===== config.mk =====
export PLATFORM = ihp-sg13g2
export DESIGN_NAME = gf256_poly_div_iterative
export DESIGN_NICKNAME = d
export VERILOG_FILES = /design/src/rtl/gf256_poly_div_iterative.sv
export SDC_FILE = /design/constraint.sdc
export NUM_CORES = 1
export LEC_CHECK = 0
export ABC_CLOCK_PERIOD_IN_PS = 2300
export BUFFER_PORTS_ARGS = -buffer_cell sg13g2_buf_2
export CORE_ASPECT_RATIO = 2
export CORE_MARGIN = 24
export CORE_UTILIZATION = 45
export DETAILED_ROUTE_END_ITERATION = 8
export SLEW_MARGIN = 20
export SYNTH_ARGS = -nofsm -noshare
export SYNTH_HDL_FRONTEND = slang
export SYNTH_SLANG_ARGS = --single-unit
export TNS_END_PERCENT = 50

===== constraint.sdc =====
create_clock -name clk -period 2.3 [get_ports clk]
set_input_delay 0.345 -clock clk [delete_from_list [all_inputs] [get_ports clk]]
set_output_delay 0.345 -clock clk [all_outputs]
set_load 0.01 [all_outputs]

===== src/rtl/gf256_poly_div_iterative.sv =====
// GF(2^8) divider: poly_out = poly_a * poly_b^254, computed by iterative square-and-multiply.
// Define GF256_DIV_FASTPATH_EN to finish divisors 0 and 1 directly at accept (latency 1).
module gf256_poly_div_iterative #(
    parameter logic [7:0] POLY = 8'h1D,
    parameter int         ITER = 7
) (
    input  logic       clk,
    input  logic       reset_n,
    input  logic       in_valid,
    output logic       in_ready,
    input  logic [7:0] poly_a,
    input  logic [7:0] poly_b,
    output logic       out_valid,
    input  logic       out_ready,
    output logic [7:0] poly_out,
    output logic       div_by_zero
);

    localparam logic [1:0] S_IDLE = 2'd0;
    localparam logic [1:0] S_RUN  = 2'd1;
    localparam logic [1:0] S_DONE = 2'd2;

    localparam logic [2:0] CNT_LAST = 3'(ITER - 1);

    generate
        if (ITER != 7) begin : g_bad_iter
            $error("gf256_poly_div_iterative: ITER must be 7 for GF(2^8)");
        end
    endgenerate

    function automatic logic [7:0] gf_mult(input logic [7:0] p, input logic [7:0] q);
        logic [7:0] prod;
        logic [7:0] sh;
        prod = '0;
        sh   = p;
        for (int unsigned i = 0; i < 8; i++) begin
            if (q[i]) prod = prod ^ sh;
            sh = sh[7] ? ({sh[6:0], 1'b0} ^ POLY) : {sh[6:0], 1'b0};
        end
        return prod;
    endfunction

    logic [1:0] state_q, state_d;
    logic [2:0] cnt_q, cnt_d;
    logic [7:0] acc_q, acc_d;
    logic [7:0] x_q, x_d;
    logic       zflag_q, zflag_d;

    logic [7:0] sq_in;
    logic [7:0] sq_out;
    logic [7:0] acc_mul;
    logic       accept;
    logic       release_out;

    // One squarer serves both the initial b^2 in IDLE and the x^2 update in RUN.
    assign sq_in   = (state_q == S_IDLE) ? poly_b : x_q;
    assign sq_out  = gf_mult(sq_in, sq_in);
    assign acc_mul = gf_mult(acc_q, x_q);

    assign in_ready    = (state_q == S_IDLE);
    assign out_valid   = (state_q == S_DONE);
    assign poly_out    = out_valid ? acc_q : '0;
    assign div_by_zero = out_valid ? zflag_q : 1'b0;

    assign accept      = in_valid && in_ready;
    assign release_out = out_valid && out_ready;

    always_comb begin
        state_d = state_q;
        cnt_d   = cnt_q;
        acc_d   = acc_q;
        x_d     = x_q;
        zflag_d = zflag_q;
        case (state_q)
            S_IDLE: begin
                if (accept) begin
                    acc_d   = poly_a;
                    x_d     = sq_out;
                    zflag_d = (poly_b == 8'h00);
                    cnt_d   = '0;
                    state_d = S_RUN;
`ifdef GF256_DIV_FASTPATH_EN
                    if (poly_b == 8'h00) begin
                        acc_d   = '0;
                        state_d = S_DONE;
                    end else if (poly_b == 8'h01) begin
                        state_d = S_DONE;
                    end
`else
`endif
                end
            end
            S_RUN: begin
                acc_d = acc_mul;
                x_d   = sq_out;
                cnt_d = cnt_q + 3'd1;
                if (cnt_q == CNT_LAST) state_d = S_DONE;
            end
            S_DONE: begin
                if (release_out) state_d = S_IDLE;
            end
            default: state_d = S_IDLE;
        endcase
    end

    always_ff @(posedge clk or negedge reset_n) begin
        if (!reset_n) begin
            state_q <= S_IDLE;
            cnt_q   <= '0;
            acc_q   <= '0;
            x_q     <= '0;
            zflag_q <= 1'b0;
        end else begin
            state_q <= state_d;
            cnt_q   <= cnt_d;
            acc_q   <= acc_d;
            x_q     <= x_d;
            zflag_q <= zflag_d;
        end
    end

endmodule


===== ihp-sg13g2_excerpts/config.mk =====
# From ihp-sg13g2/config.mk (excerpt)
# A value set with ?= is a default, which the design's own settings replace.
export DONT_USE_CELLS += \
sg13g2_lgcp_1 \
sg13g2_sighold \
sg13g2_slgcp_1 \
sg13g2_dfrbp_2
export CORE_MARGIN ?= 17.5
export PLACE_DENSITY ?= 0.65
export MIN_ROUTING_LAYER    ?= Metal2
export MAX_ROUTING_LAYER    ?= Metal5

===== ihp-sg13g2_excerpts/tech.lef =====
# From ihp-sg13g2/lef/sg13g2_tech.lef (excerpt)
LAYER Metal1
  TYPE ROUTING ;
  DIRECTION HORIZONTAL ;
  PITCH 0.42 ;
  WIDTH 0.16 ;
END Metal1
LAYER Metal2
  TYPE ROUTING ;
  DIRECTION VERTICAL ;
  PITCH 0.48 ;
  WIDTH 0.20 ;
END Metal2
LAYER Metal3
  TYPE ROUTING ;
  DIRECTION HORIZONTAL ;
  PITCH 0.42 ;
  WIDTH 0.20 ;
END Metal3
LAYER Metal4
  TYPE ROUTING ;
  DIRECTION VERTICAL ;
  PITCH 0.48 ;
  WIDTH 0.20 ;
END Metal4
LAYER Metal5
  TYPE ROUTING ;
  DIRECTION HORIZONTAL ;
  PITCH 0.42 ;
  WIDTH 0.20 ;
END Metal5
# From ihp-sg13g2/lef/sg13g2_stdcell.lef (excerpt)
SITE CoreSite
  CLASS CORE ;
  SIZE 0.48 BY 3.78 ;
END CoreSite

===== ihp-sg13g2_excerpts/setRC.tcl =====
# From ihp-sg13g2/setRC.tcl (excerpt)
# Resistance in kohm and capacitance in pF, per um of wire. Final timing uses extracted values instead.
set_layer_rc -layer Metal2 -resistance 2.53519E-03 -capacitance 1.69121E-04
set_layer_rc -layer Metal3 -resistance 1.54329E-03 -capacitance 1.82832E-04
set_layer_rc -layer Metal4 -resistance 6.31424E-04 -capacitance 1.66454E-04
set_layer_rc -layer Metal5 -resistance 6.84051E-04 -capacitance 8.57431E-05
set_wire_rc -signal -resistance 2.07259E-03 -capacitance 1.73072E-04
set_wire_rc -clock -resistance 2.48603E-03 -capacitance 1.44812E-04

===== ihp-sg13g2_excerpts/cells.lib =====
/* Excerpt of the cell library that the flow read, with its values unchanged. Cells: for some kinds
   of gate, the type with the most total area after synthesis of the first run. It also covers part
   of the worst setup path after layout of the first run. Delay tables are given for some arcs of
   that path. Where several tables fit an arc's edges, the slowest sets its delay; tables that set
   no delay on this path are left out. Other cells, attributes and tables are omitted. */
/* ihp-sg13g2/lib/sg13g2_stdcell_typ_1p20V_25C.lib */
library (sg13g2_stdcell_typ_1p20V_25C) {
  delay_model : table_lookup;
  capacitive_load_unit (1,pf);
  leakage_power_unit : "1pW";
  time_unit : "1ns";
  voltage_unit : "1V";
  input_threshold_pct_fall : 50;
  input_threshold_pct_rise : 50;
  nom_temperature : 25;
  nom_voltage : 1.2;
  output_threshold_pct_fall : 50;
  output_threshold_pct_rise : 50;
  slew_lower_threshold_pct_fall : 20;
  slew_lower_threshold_pct_rise : 20;
  slew_upper_threshold_pct_fall : 80;
  slew_upper_threshold_pct_rise : 80;
  operating_conditions (sg13g2_stdcell_typ_1p20V_25C) {
    process : 1;
    temperature : 25;
    voltage : 1.2;
  }
  lu_table_template (TIMING_DELAY_7x7ds1) {
    variable_1 : input_net_transition;
    variable_2 : total_output_net_capacitance;
  }
  cell (sg13g2_a221oi_1) {
    area : 14.5152;
    pin (Y) {
      direction : "output";
      function : "!((A1*A2)+(B1*B2)+C1)";
      timing () {
        related_pin : "B2";
        timing_sense : negative_unate;
        timing_type : combinational;
        when : "(A1 * !A2 * B1 * !C1)";
        cell_rise (TIMING_DELAY_7x7ds1) {
          index_1 ("0.0186, 0.0966, 0.174, 0.3294, 0.6408, 1.263, 2.5074");
          index_2 ("0.001, 0.0234, 0.039, 0.0648, 0.108, 0.18, 0.3");
          values ( \
            "0.107336, 0.3069, 0.444153, 0.670791, 1.05023, 1.68157, 2.73412", \
            "0.136267, 0.33759, 0.475176, 0.70241, 1.08132, 1.71433, 2.76564", \
            "0.157489, 0.364341, 0.502094, 0.729024, 1.10886, 1.74051, 2.79396", \
            "0.190059, 0.415989, 0.55627, 0.784059, 1.16386, 1.79589, 2.8489", \
            "0.23475, 0.5061, 0.657984, 0.894278, 1.27707, 1.90975, 2.9628", \
            "0.292029, 0.639331, 0.81966, 1.08393, 1.48967, 2.13348, 3.18669", \
            "0.375875, 0.83052, 1.06028, 1.38107, 1.84952, 2.54799, 3.6347" \
          );
        }
      }
    }
    pin (A1) {
      direction : "input";
      capacitance : 0.00296655;
      rise_capacitance : 0.00294125;
      fall_capacitance : 0.00299185;
    }
    pin (A2) {
      direction : "input";
      capacitance : 0.00300247;
      rise_capacitance : 0.00305076;
      fall_capacitance : 0.00295419;
    }
    pin (B1) {
      direction : "input";
      capacitance : 0.00292453;
      rise_capacitance : 0.00291621;
      fall_capacitance : 0.00293285;
    }
    pin (B2) {
      direction : "input";
      capacitance : 0.00302059;
      rise_capacitance : 0.00308525;
      fall_capacitance : 0.00295594;
    }
    pin (C1) {
      direction : "input";
      capacitance : 0.0028559;
      rise_capacitance : 0.00293337;
      fall_capacitance : 0.00277843;
    }
  }
  cell (sg13g2_dfrbpq_1) {
    area : 48.9888;
    cell_leakage_power : 510.516;
    pin (Q) {
      direction : "output";
      function : "IQ";
    }
    pin (CLK) {
      direction : "input";
      capacitance : 0.00276968;
      rise_capacitance : 0.00296935;
      fall_capacitance : 0.00253673;
    }
    pin (D) {
      direction : "input";
      capacitance : 0.00141962;
      rise_capacitance : 0.00140953;
      fall_capacitance : 0.00142972;
    }
    pin (RESET_B) {
      direction : "input";
      capacitance : 0.00508666;
      rise_capacitance : 0.00509659;
      fall_capacitance : 0.00507838;
    }
    ff (IQ,IQN) {
      clear : "RESET_B'";
      clocked_on : "CLK";
      next_state : "D";
    }
  }
  cell (sg13g2_nand2_1) {
    area : 7.2576;
    cell_leakage_power : 81.2456;
    pin (Y) {
      direction : "output";
      function : "!(A*B)";
    }
    pin (A) {
      direction : "input";
      capacitance : 0.00288593;
      rise_capacitance : 0.00292764;
      fall_capacitance : 0.00284422;
    }
    pin (B) {
      direction : "input";
      capacitance : 0.00297812;
      rise_capacitance : 0.00309603;
      fall_capacitance : 0.0028602;
    }
  }
  cell (sg13g2_xnor2_1) {
    area : 14.5152;
    cell_leakage_power : 194.767;
    pin (Y) {
      direction : "output";
      function : "!(A^B)";
    }
    pin (A) {
      direction : "input";
      capacitance : 0.00562179;
      rise_capacitance : 0.00565498;
      fall_capacitance : 0.0055886;
    }
    pin (B) {
      direction : "input";
      capacitance : 0.00508831;
      rise_capacitance : 0.00510961;
      fall_capacitance : 0.00506701;
    }
  }
  cell (sg13g2_xor2_1) {
    area : 14.5152;
    pin (X) {
      direction : "output";
      function : "(A^B)";
      timing () {
        related_pin : "B";
        timing_sense : positive_unate;
        timing_type : combinational;
        when : "!A";
        cell_fall (TIMING_DELAY_7x7ds1) {
          index_1 ("0.0186, 0.0966, 0.174, 0.3294, 0.6408, 1.263, 2.5074");
          index_2 ("0.001, 0.0234, 0.039, 0.0648, 0.108, 0.18, 0.3");
          values ( \
            "0.0809645, 0.141876, 0.177067, 0.234528, 0.330408, 0.490294, 0.756544", \
            "0.112178, 0.174534, 0.210026, 0.267472, 0.363279, 0.522967, 0.78912", \
            "0.133433, 0.197358, 0.233275, 0.290774, 0.386687, 0.546587, 0.812502", \
            "0.163567, 0.230612, 0.266597, 0.324382, 0.420676, 0.5805, 0.846538", \
            "0.203263, 0.277128, 0.313833, 0.37142, 0.467291, 0.6271, 0.893498", \
            "0.253888, 0.337879, 0.376417, 0.43392, 0.530161, 0.689753, 0.955462", \
            "0.313236, 0.417072, 0.460775, 0.52154, 0.618794, 0.779204, 1.04564" \
          );
        }
      }
    }
    pin (A) {
      direction : "input";
      capacitance : 0.00574527;
      rise_capacitance : 0.00581365;
      fall_capacitance : 0.00567688;
    }
    pin (B) {
      direction : "input";
      capacitance : 0.00513561;
      rise_capacitance : 0.00521677;
      fall_capacitance : 0.00505445;
    }
  }
}

# Word-level counts from Yosys, hierarchy flattened
# Cells that the tools add are included.
# totals
reg_bits,22
in_bits,20
output_inout_bits,11
wordCells,91
# classes
addsub,1
eq_ne,6
n_mux,43
bitwise,28
n_reduce_logical,8
# ops
cell,n
2-to-1 mux 8 bit,20
XOR 8 bit,14
2-to-1 mux 5 bit,14
NOT 4 bit,14
one-hot mux 8 bit (2 select lines),2
zero test 8 bit,1
2-to-1 mux 2 bit,3
one-hot mux 2 bit (3 select lines),1
one-hot mux 3 bit (2 select lines),1
!= test 2 x 1 -> 1 bit (second input constant),2
AND reduction 2 bit,2
adder 3 x 1 -> 3 bit (second input constant),1
equality test 3 bit (second input constant),1
2-to-1 mux 3 bit,1
AND reduction 3 bit,1
equality test 2 x 1 -> 1 bit (second input constant),1
equality test 2 bit (second input constant),1
logical AND 1 bit,2
zero test 2 bit,1
!= test 2 bit (second input constant),1
nonzero test 2 bit,1
2-to-1 mux 1 bit,1

# Longest topological paths before layout
# Gate-level depths: netlist of the first run.
# logic_depth
ltp_word,20
ltp_mapped,11
ltp_nobuf,8

# Worst setup path after synthesis of the first run
# OpenSTA, ideal clock, no wires.
# synth_timing
path_type,flip-flop to flip-flop
startpoint,register acc_q[6]
endpoint,register acc_q[3]
setup_ns,0.138
t_arrival_ns,1.392
required_time_ns,2.162
slack_ns,0.770
stages_incl_launch_ff,10
path_buffers,1
synth_period_minus_slack_ns,1.530
cell_sequence,dfrbpq_1 -> buf_16 -> xor2_1 -> xor2_1 -> xnor2_1 -> xnor2_1 -> nand2_2 -> xor2_1 -> xnor2_1 -> a221oi_1
# synth_between
elab_chain_len,14
elab_cells_between_ends,23
cone_classes,mux: 13; bitwise: 10
# synth_lines
item,line_no,text
from (decl),45,"logic [7:0] acc_q, acc_d;"
from (signal assigned),110,acc_q <= '0;
from (signal assigned),116,acc_q <= acc_d;
2-to-1 mux 5 bit *,38,"sh = sh[7] ? ({sh[6:0], 1'b0} ^ POLY) : {sh[6:0], 1'b0};"
XOR 8 bit / NOT 4 bit (equally long branches),--,
2-to-1 mux 8 bit / 2-to-1 mux 5 bit (equally long branches),"37, 38",
XOR 8 bit,37,if (q[i]) prod = prod ^ sh;
2-to-1 mux 8 bit,37,
XOR 8 bit,37,
2-to-1 mux 8 bit,37,
XOR 8 bit,37,
2-to-1 mux 8 bit,37,
XOR 8 bit,37,
2-to-1 mux 8 bit,37,
XOR 8 bit,37,
2-to-1 mux 8 bit *,37,
one-hot mux 8 bit (2 select lines) *,74,case (state_q)
# Mark *: on every way between the ends. The rest lies on a longest branch, timed or not.
# A chain may end at the register's enable or synchronous reset.

# Worst setup path after layout of the first run
# layout_timing
startpoint,register acc_q[7]
endpoint,register acc_q[3]
# layout_between
elab_chain_len,16
elab_cells_between_ends,27
cone_classes,mux: 15; bitwise: 12
# layout_lines
item,line_no
2-to-1 mux 5 bit *,38
XOR 8 bit / NOT 4 bit (equally long branches),--
2-to-1 mux 8 bit / 2-to-1 mux 5 bit (equally long branches),"37, 38"
XOR 8 bit,37
2-to-1 mux 8 bit,37
XOR 8 bit,37
2-to-1 mux 8 bit,37
XOR 8 bit,37
2-to-1 mux 8 bit,37
XOR 8 bit,37
2-to-1 mux 8 bit,37
XOR 8 bit,37
2-to-1 mux 8 bit,37
XOR 8 bit,37
2-to-1 mux 8 bit *,37
one-hot mux 8 bit (2 select lines) *,74
# Marks and branches as above.

# Use of the excerpt's cells after synthesis of the first run
# synth_cells_by_type
cell_type,n,area_um2
dfrbpq_1,22,1077.8
xnor2_1,72,1045.1
nand2_1,69,500.8
xor2_1,26,377.4
a221oi_1,7,101.6
other types (23),211,2042.4
total,407,5145.1

# Slew, load and delay along the final worst setup path of the first run
# Loads are pin plus wire capacitance. Wire resistance can move a delay away from a plain table lookup.
# layout_launch
path_type,flip-flop to flip-flop
launch_clk_at_ns,0.1393
# layout_path_arcs
cell_type,arc,edges,input_wire_delay_ns,input_slew_ns,fanout,load_pF,arc_delay_ns
dfrbpq_1,CLK -> Q,rise -> rise,0.0000,0.0262,8,0.0529,0.3064
xor2_1,B -> X,rise -> rise,0.0010,0.2188,4,0.0206,0.2512
xor2_1,B -> X,rise -> rise,0.0002,0.2030,8,0.0393,0.3551
xnor2_1,B -> Y,rise -> rise,0.0001,0.3436,2,0.0147,0.2388
xnor2_1,B -> Y,rise -> rise,0.0002,0.1958,1,0.0095,0.1580
nand2_2,B -> Y,rise -> fall,0.0002,0.1363,1,0.0066,0.0790
xor2_1,B -> X,fall -> fall,0.0001,0.0516,1,0.0056,0.1069
xnor2_1,B -> Y,fall -> fall,0.0000,0.0672,1,0.0040,0.1045
a221oi_1,B2 -> Y,fall -> rise,0.0000,0.0505,1,0.0021,0.1288
# layout_capture
t_arrival_ns,1.8697
required_time_ns,2.3045
slack_ns,0.4348

==> results of run 1 <==
synthesized netlist by cell type:
library cell	n
nand3_1	3
o21ai_1	30
xnor2_1	72
buf_16	2
or2_1	2
nor2_1	26
nand4_1	1
a221oi_1	7
buf_2	4
a21o_1	2
nand2_1	69
nand2b_1	6
dfrbpq_1	22
inv_1	20
a22oi_1	15
nor4_1	2
nor3_1	20
nor2b_1	7
or3_1	1
and3_1	2
buf_4	6
nand2_2	1
buf_8	3
and2_1	6
a21oi_1	18
buf_1	24
mux2_1	10
xor2_1	26
layout make-up:
class,instances,area share [%]
timing repair buffer,65,9.85
sequential,22,20.2
clock inverter,2,0.204
multi-input combinational,326,65.5
clock buffer,5,2.21
inverter,20,2.04
worst max-delay path, stage by stage (launching register included):
cell and delay, ps:
dfrbpq_1 310, xor2_1 250, xor2_1 360, xnor2_1 240, xnor2_1 160, nand2_2 80, xor2_1 110, xnor2_1 100
a221oi_1 130
path summary, 6_finish.rpt:
| check | to | from | slack, ps | cells after the start |
|---|---|---|---|---|
| setup / recovery | acc_q[3] | acc_q[7] | 430 | 8 |
| hold / removal | zflag_q | zflag_q | 300 | 2 |
| setup reg to reg | acc_q[3] | acc_q[7] | 430 | 8 |
| hold reg to reg | zflag_q | zflag_q | 300 | 2 |
| max in group asynchronous | x_q[1] | reset_n | 1350 | 3 |
| min in group asynchronous | acc_q[1] | reset_n | 400 | 1 |
registers in the layout, indices dropped and copies added (netlist names):
name     count
x_q          8
cnt_q        3
state_q      2
acc_q        8
zflag_q      1
through the flow:
stage,instances,setup slack [ps],util (%)
after global routing,440,282,48.1
final,440,435,48.1
after global placement,433,600,46.9
after detailed placement,433,558,46.9
after CTS,440,459,48.1
after floorplan,407,770,-
logic make-up after synthesis:
| kind of cell | synth area share [%] |
|---|---|
| simple gates | 22.7 |
| xor+xnor | 27.6 |
| compound gates | 14.1 |
| buf+inv | 11.0 |
| flops | 20.9 |
| mux | 3.53 |
metal layers:
| layer | vias up | track usage [%] |
|---|---|---|
| Metal5 | - | 0 |
| Metal1 | 1404 | - |
| Metal3 | 152 | 6.30 |
| Metal4 | 0 | 0.496 |
| Metal2 | 1219 | 20.5 |
==> results.cfg, run 1 <==
[clock_network]
cts_buffer_depth = 2
cts-buffers-inserted = 5
cts.clk_slew.worst_paths_ps = 30
postCtsSetupBuffers = 0
cts_hold_buf = 0
postCtsResizedCells = 0
cts-root-buf = buf_8
tritoncts = done
cts_num_sinks = 22
clock_latency_ps = 140
cts.htree.levels = 2

[timing]
worstMarginPinSlew_ps = 349
fin_skew_ps = 2.47
slew_headroom_pct = 86.1
timing.final.crit_share_pct = 81.1
fmax_mhz = 536
fin_setup_tns_ps = 0
slew_viol_final = 0
setup-violations-final = 0
drv_fanout = 0
fin_crit_ps = 1870
rsz0062_at_grt = no
hold_violations = 0
hold_ws_ps = 303

[setup_path]
worstPathArrival_ps = 1870
critPathKind = reg2reg
start_kind = flop
cp_max_fo = 8
critPathCaptureType = flop
worstPathRequired_ps = 2300

[cells_and_area]
layout_commonest_cell = xnor2_1
nets = 460
layout_common_cells = xnor2_1 (72), nand2_1 (69), buf_1 (35)
drive_above_1_share_pct = 8.18
antenna_cells = 0
area_growth_pct = 3.81
multi_input_area_um2 = 3500
final_area_um2 = 5340
regArea_um2 = 1080
nFillCells = 706

[route]
drtIter0Drc = 239
viasPerCell = 6.31
ant_nets = 0
totalWireLength_um = 11400
wl_metal4_um = 1140
avgRoutedWirePerCell_um = 26.0
top_layer = Metal4
drc = 0
wl_metal3_um = 3400
wl_metal2_um = 6890
vias = 2775
dr.pass1.iters = 4

[floorplanning]
die_area_um2 = 24600
start_util_pct = 46.3
die_h_um = 199
rows = 39
die_w_um = 124
core_um2 = 11100
io_pins = 31
taps = 0

[grt]
grt_pass1_vias = 2473
grtUsageTotal_pct = 6.32
grt_overflow = 0
grt_max_degree = 9
antenna_found_initial = 0
grt_pass1_wl_um = 17100

[synth]
synth_cell_types = 28
syn_area_um2 = 5150
synth_area_leader_cell = dfrbpq_1
yosysWarningCount = 1
synth-seq-area-share_pct = 20.9
netlist_instances = 407
syn_area_per_cell_um2 = 12.6
synth_seq_cells = 22
synth.area.top_cells = dfrbpq_1 (21%), xnor2_1 (20%), nand2_1 (9.7%), xor2_1 (7.3%), o21ai_1 (5.3%)
syn-num-nets = 427
synth_top_area_share_pct = 20.9

[min_path]
min_path_type = reg2reg

[outcome]
status = finished clean

[placed_design]
hpwlAfterDp_um = 9610
port_buffers = 30
placed_cell_area_um2 = 5210
gp_congestion = 0.524

[flow_run]
max_cap_violations = 0
Power of run 1 is left out: the tool's default activity adds up to more than one toggle a clock period on the data nets, which glitch-free logic cannot reach.
==> run 2, diff against run 1 <==
--- a/config.mk
+++ b/config.mk
@@ -5,7 +5,7 @@
 export SDC_FILE = /design/constraint.sdc
 export NUM_CORES = 1
 export LEC_CHECK = 0
-export ABC_CLOCK_PERIOD_IN_PS = 2300
+export ABC_CLOCK_PERIOD_IN_PS = 1800
 export BUFFER_PORTS_ARGS = -buffer_cell sg13g2_buf_2
 export CORE_ASPECT_RATIO = 2
 export CORE_MARGIN = 24
==> constraint.sdc (replaced) <==
create_clock -name clk -period 1.8 [get_ports clk]
set_input_delay 0.27 -clock clk [delete_from_list [all_inputs] [get_ports clk]]
set_output_delay 0.27 -clock clk [all_outputs]
set_load 0.01 [all_outputs]
==> run 2 against run 1 <==
Hold slack better by 16 ps. Global-route usage rose by 0.34 points. Register-to-register slack got worse by 330 ps. Routed wire length rose by 1.8%. Non-clock buffer count up 14. Critical endpoint is now acc_q[4]. Largest cell class unchanged.
==> results.cfg, run 2 (synthesis results as in run 1) <==
[outcome]
status = finished clean

[route]
drc = 0
viasPerCell = 6.19
drtIter0Drc = 308
avgRoutedWirePerCell_um = 25.6
dr.pass1.iters = 4
vias = 2809
totalWireLength_um = 11600
ant_nets = 0

[cells_and_area]
layout_common_cells = xnor2_1 (72), nand2_1 (69), buf_1 (44)
regArea_um2 = 1080
layout_commonest_cell = xnor2_1
reg_top3 = acc_q x8, x_q x8, cnt_q x3
nets = 474
multi_input_area_um2 = 3500
drive_above_1_share_pct = 9.03
area_growth_pct = 5.96
final_area_um2 = 5450
antenna_cells = 0
nFillCells = 738

[setup_path]
crit_end = acc_q[4]
critPathCaptureType = flop
reg2reg_depth = 8
timing.rr.end = acc_q[4]
cp_max_fo = 5
cp-startpoint = acc_q[6]
worstPathArrival_ps = 1700
critPathKind = reg2reg
start_kind = flop
worstPathRequired_ps = 1800
reg2reg_slack_ps = 100
timing.rr.start = acc_q[6]

[grt]
grt_overflow = 0
grt_pass1_vias = 2729
grt_max_degree = 9
grt_pass1_wl_um = 18200
grtUsageTotal_pct = 6.66
antenna_found_initial = 0

[clock_network]
cts-buffers-inserted = 5
cts_num_sinks = 22
postCtsResizedCells = 0
clock_latency_ps = 140
cts-root-buf = buf_8
tritoncts = done
cts_buffer_depth = 2
cts.htree.levels = 2
cts_hold_buf = 0
cts.clk_slew.worst_paths_ps = 30

[timing]
hold_violations = 0
worstMarginPinSlew_ps = 285
slew_headroom_pct = 88.6
fin_setup_tns_ps = 0
fmax_mhz = 590
fin_skew_ps = 2.77
hold_ws_ps = 319
fin_crit_ps = 1700
drv_fanout = 0
timing.final.crit_share_pct = 94.2
setup-violations-final = 0
rsz0062_at_grt = no
slew_viol_final = 0
setup_ws_ps = 104

[floorplanning]
start_util_pct = 46.3
die_area_um2 = 24600
die_w_um = 124
taps = 0
die_h_um = 199
rows = 39
core_um2 = 11100
io_pins = 31

[placed_design]
placed_cell_area_um2 = 5310
pre_cts_slack_ps = 108
port_buffers = 30
gp_congestion = 0.472
hpwlAfterDp_um = 9820

[min_path]
min_from = zflag_q
min_path_type = reg2reg

[flow_run]
max_cap_violations = 0
-- run 2: cell type report --
cell class              count  share of cell area [%]
clock inverters             2                   0.200
repair buffers             79                    11.7
inverters                  20                    2.00
flip-flops and latches     22                    19.8
multi-input cells         326                    64.2
clock buffers               5                    2.16
-- run 2: per-layer routing --
layer	track usage [%]	routed length (um)	vias up
Metal4	0.744	1290	2
Metal1	-	-	1432
Metal5	0	3	-
Metal3	6.97	3470	139
Metal2	20.9	6880	1236
-- run 2: worst min-delay path by stage --
stage	cells past startpoint	to	slack (ps)
2_1_floorplan	2	zflag_q	280
3_3_place_gp	2	zflag_q	310
3_5_place_dp	2	zflag_q	310
4_1_cts	3	state_q[1]	320
5_1_grt	3	state_q[1]	320
6_report	2	zflag_q	320
-- run 2: worst max-delay path, cell delays in order (launching register included) --
cell and delay [ps]:
dfrbpq_1 250, xor2_1 300, xnor2_1 250, nand2_1 110, xnor2_1 130, xnor2_1 130
xnor2_1 130, xnor2_1 120, a221oi_1 140
-- run 2: stage by stage --
step                instances  utilization (%)
floorplan                 407                -
global placement          445             47.8
detailed placement        445             47.8
CTS                       452             48.9
global route              454             49.1
finish                    454             49.1
-- run 2: timing repair --
item | in CTS | in global routing
setup buffers | 0 | 2
hold endpoints to repair | 0 | 0
endpoints found under the setup margin | 0 | 2
Power of run 2 is left out for the same reason.
==> run 3, diff against run 2 <==
--- a/config.mk
+++ b/config.mk
@@ -5,7 +5,7 @@
 export SDC_FILE = /design/constraint.sdc
 export NUM_CORES = 1
 export LEC_CHECK = 0
-export ABC_CLOCK_PERIOD_IN_PS = 1800
+export ABC_CLOCK_PERIOD_IN_PS = 1600
 export BUFFER_PORTS_ARGS = -buffer_cell sg13g2_buf_2
 export CORE_ASPECT_RATIO = 2
 export CORE_MARGIN = 24
==> constraint.sdc (replaced) <==
create_clock -name clk -period 1.6 [get_ports clk]
set_input_delay 0.24 -clock clk [delete_from_list [all_inputs] [get_ports clk]]
set_output_delay 0.24 -clock clk [all_outputs]
set_load 0.01 [all_outputs]
==> run 3 against run 2 <==
Critical path depth unchanged. Hold slack got worse by 29 ps. Sequential share of layout area decreased by 0.48 points.
==> results.cfg, run 3 (synthesis results as in run 1) <==
[cells_and_area]
nets = 488
area_growth_pct = 9.13
layout_commonest_cell = xnor2_1
antenna_cells = 0
reg_top3 = acc_q x8, x_q x8, cnt_q x3
drive_above_1_share_pct = 11.3
final_area_um2 = 5620
layout_common_cells = xnor2_1 (72), nand2_1 (69), buf_1 (51)

[route]
drc = 0
viasPerCell = 6.34
vias = 2968
wl_metal4_um = 1230
totalWireLength_um = 12400
top_layer = Metal5
drtIter0Drc = 268
avgRoutedWirePerCell_um = 26.6
dr.pass1.iters = 4
wl_metal3_um = 3640
wl_metal2_um = 7570
ant_nets = 0

[timing]
fin_skew_ps = 2.91
fmax_mhz = 669
worstMarginPinSlew_ps = 343
fin_setup_tns_ps = 0
timing.final.crit_share_pct = 93.4
slew_headroom_pct = 86.3
drv_fanout = 0
rsz0062_at_grt = yes
fin_crit_ps = 1490
hold_violations = 0
setup-violations-final = 0
slew_viol_final = 0

[clock_network]
cts.htree.levels = 2
cts_hold_buf = 0
clock_latency_ps = 140
tritoncts = done
cts-root-buf = buf_8
cts_buffer_depth = 2
cts-buffers-inserted = 5
cts.clk_slew.worst_paths_ps = 30
cts_num_sinks = 22

[min_path]
min_delay_path_depth = 3
min_from = out_ready
min_path_type = in2reg
min_to = state_q[1]

[setup_path]
cp-startpoint = acc_q[0]
worstPathArrival_ps = 1500
cp_slowest_cell = dfrbpq_1
reg2reg_depth = 8
critPathKind = reg2reg
worstPathCellList = xnor2_1, xnor2_1, nand2_1, xnor2_1, xnor2_1, xnor2_1, xnor2_1, a221oi_1
cpMostUsedCell = xnor2_1
timing.rr.end = acc_q[4]
critPathCaptureType = flop
start_kind = flop
reg2reg_slack_ps = 110
cp_max_fo = 5
worstPathRequired_ps = 1600
max_stage_delay_ps = 240
timing.rr.start = acc_q[0]

[floorplanning]
die_h_um = 199
start_util_pct = 46.3
rows = 39
io_pins = 31
die_w_um = 124
taps = 0
die_area_um2 = 24600
core_um2 = 11100

[placed_design]
port_buffers = 30
gp_congestion = 0.480
placed_cell_area_um2 = 5400
hpwlAfterDp_um = 10300

[grt]
grt_pass1_vias = 2718
grt_overflow = 0
grtUsageTotal_pct = 6.96
grt_pass1_wl_um = 18800
grt_max_degree = 9
antenna_found_initial = 0

[flow_run]
max_cap_violations = 0

[outcome]
status = finished clean
==> run 3: how the worst max path moves through the flow <==
stage / slack [ps] / cells past startpoint / end
2_1_floorplan: 70 / 9 / acc_q[3]
5_1_grt: -30 / 8 / acc_q[4]
3_5_place_dp: -4 / 9 / acc_q[4]
3_3_place_gp: 0.1 / 9 / acc_q[4]
4_1_cts: 3 / 9 / acc_q[4]
6_report: 110 / 8 / acc_q[4]
==> run 3: final cells by class <==
| cell class | count | area [um2] |
|---|---|---|
| clock buffers | 5 | 118 |
| clock inverters | 2 | 10.9 |
| fillers | 705 | 5490 |
| inverters | 20 | 111 |
| multi-input cells | 326 | 3510 |
| flip-flops and latches | 22 | 1080 |
| repair buffers | 93 | 786 |
==> run 3: metrics by stage <==
stage	util [%]	setup slack (ps)	hold slack, ps	instances
6_report	50.5	105	290	468
4_1_cts	49.8	3.29	287	463
2_1_floorplan	-	69.9	280	407
3_3_place_gp	48.6	0.144	295	455
5_1_grt	50.5	-28.0	294	468
3_5_place_dp	48.6	-4.12	295	455
==> run 3: what timing repair did <==
action | 4_1_cts | 5_1_grt
setup buffers | 1 | 5
pin swaps | 1 | 12
endpoints found under the setup margin | 1 | 8
gates resized for setup | 0 | 14
==> run 3: worst max-delay path, delay by kind of cell, from the launching register on <==
kind             cells  cell delay, ps
AND/OR/NAND/NOR      1             110
AO/OA/AOI/OAI        1             130
XOR/XNOR             6             880
flip-flops           1             240
==> run 3: layer usage <==
| metal | up-vias | track usage, % |
|---|---|---|
| Metal5 | - | 0 |
| Metal4 | 2 | 0.725 |
| Metal3 | 153 | 6.93 |
| Metal2 | 1347 | 22.4 |
| Metal1 | 1466 | - |
Power of run 3 is left out for the same reason.
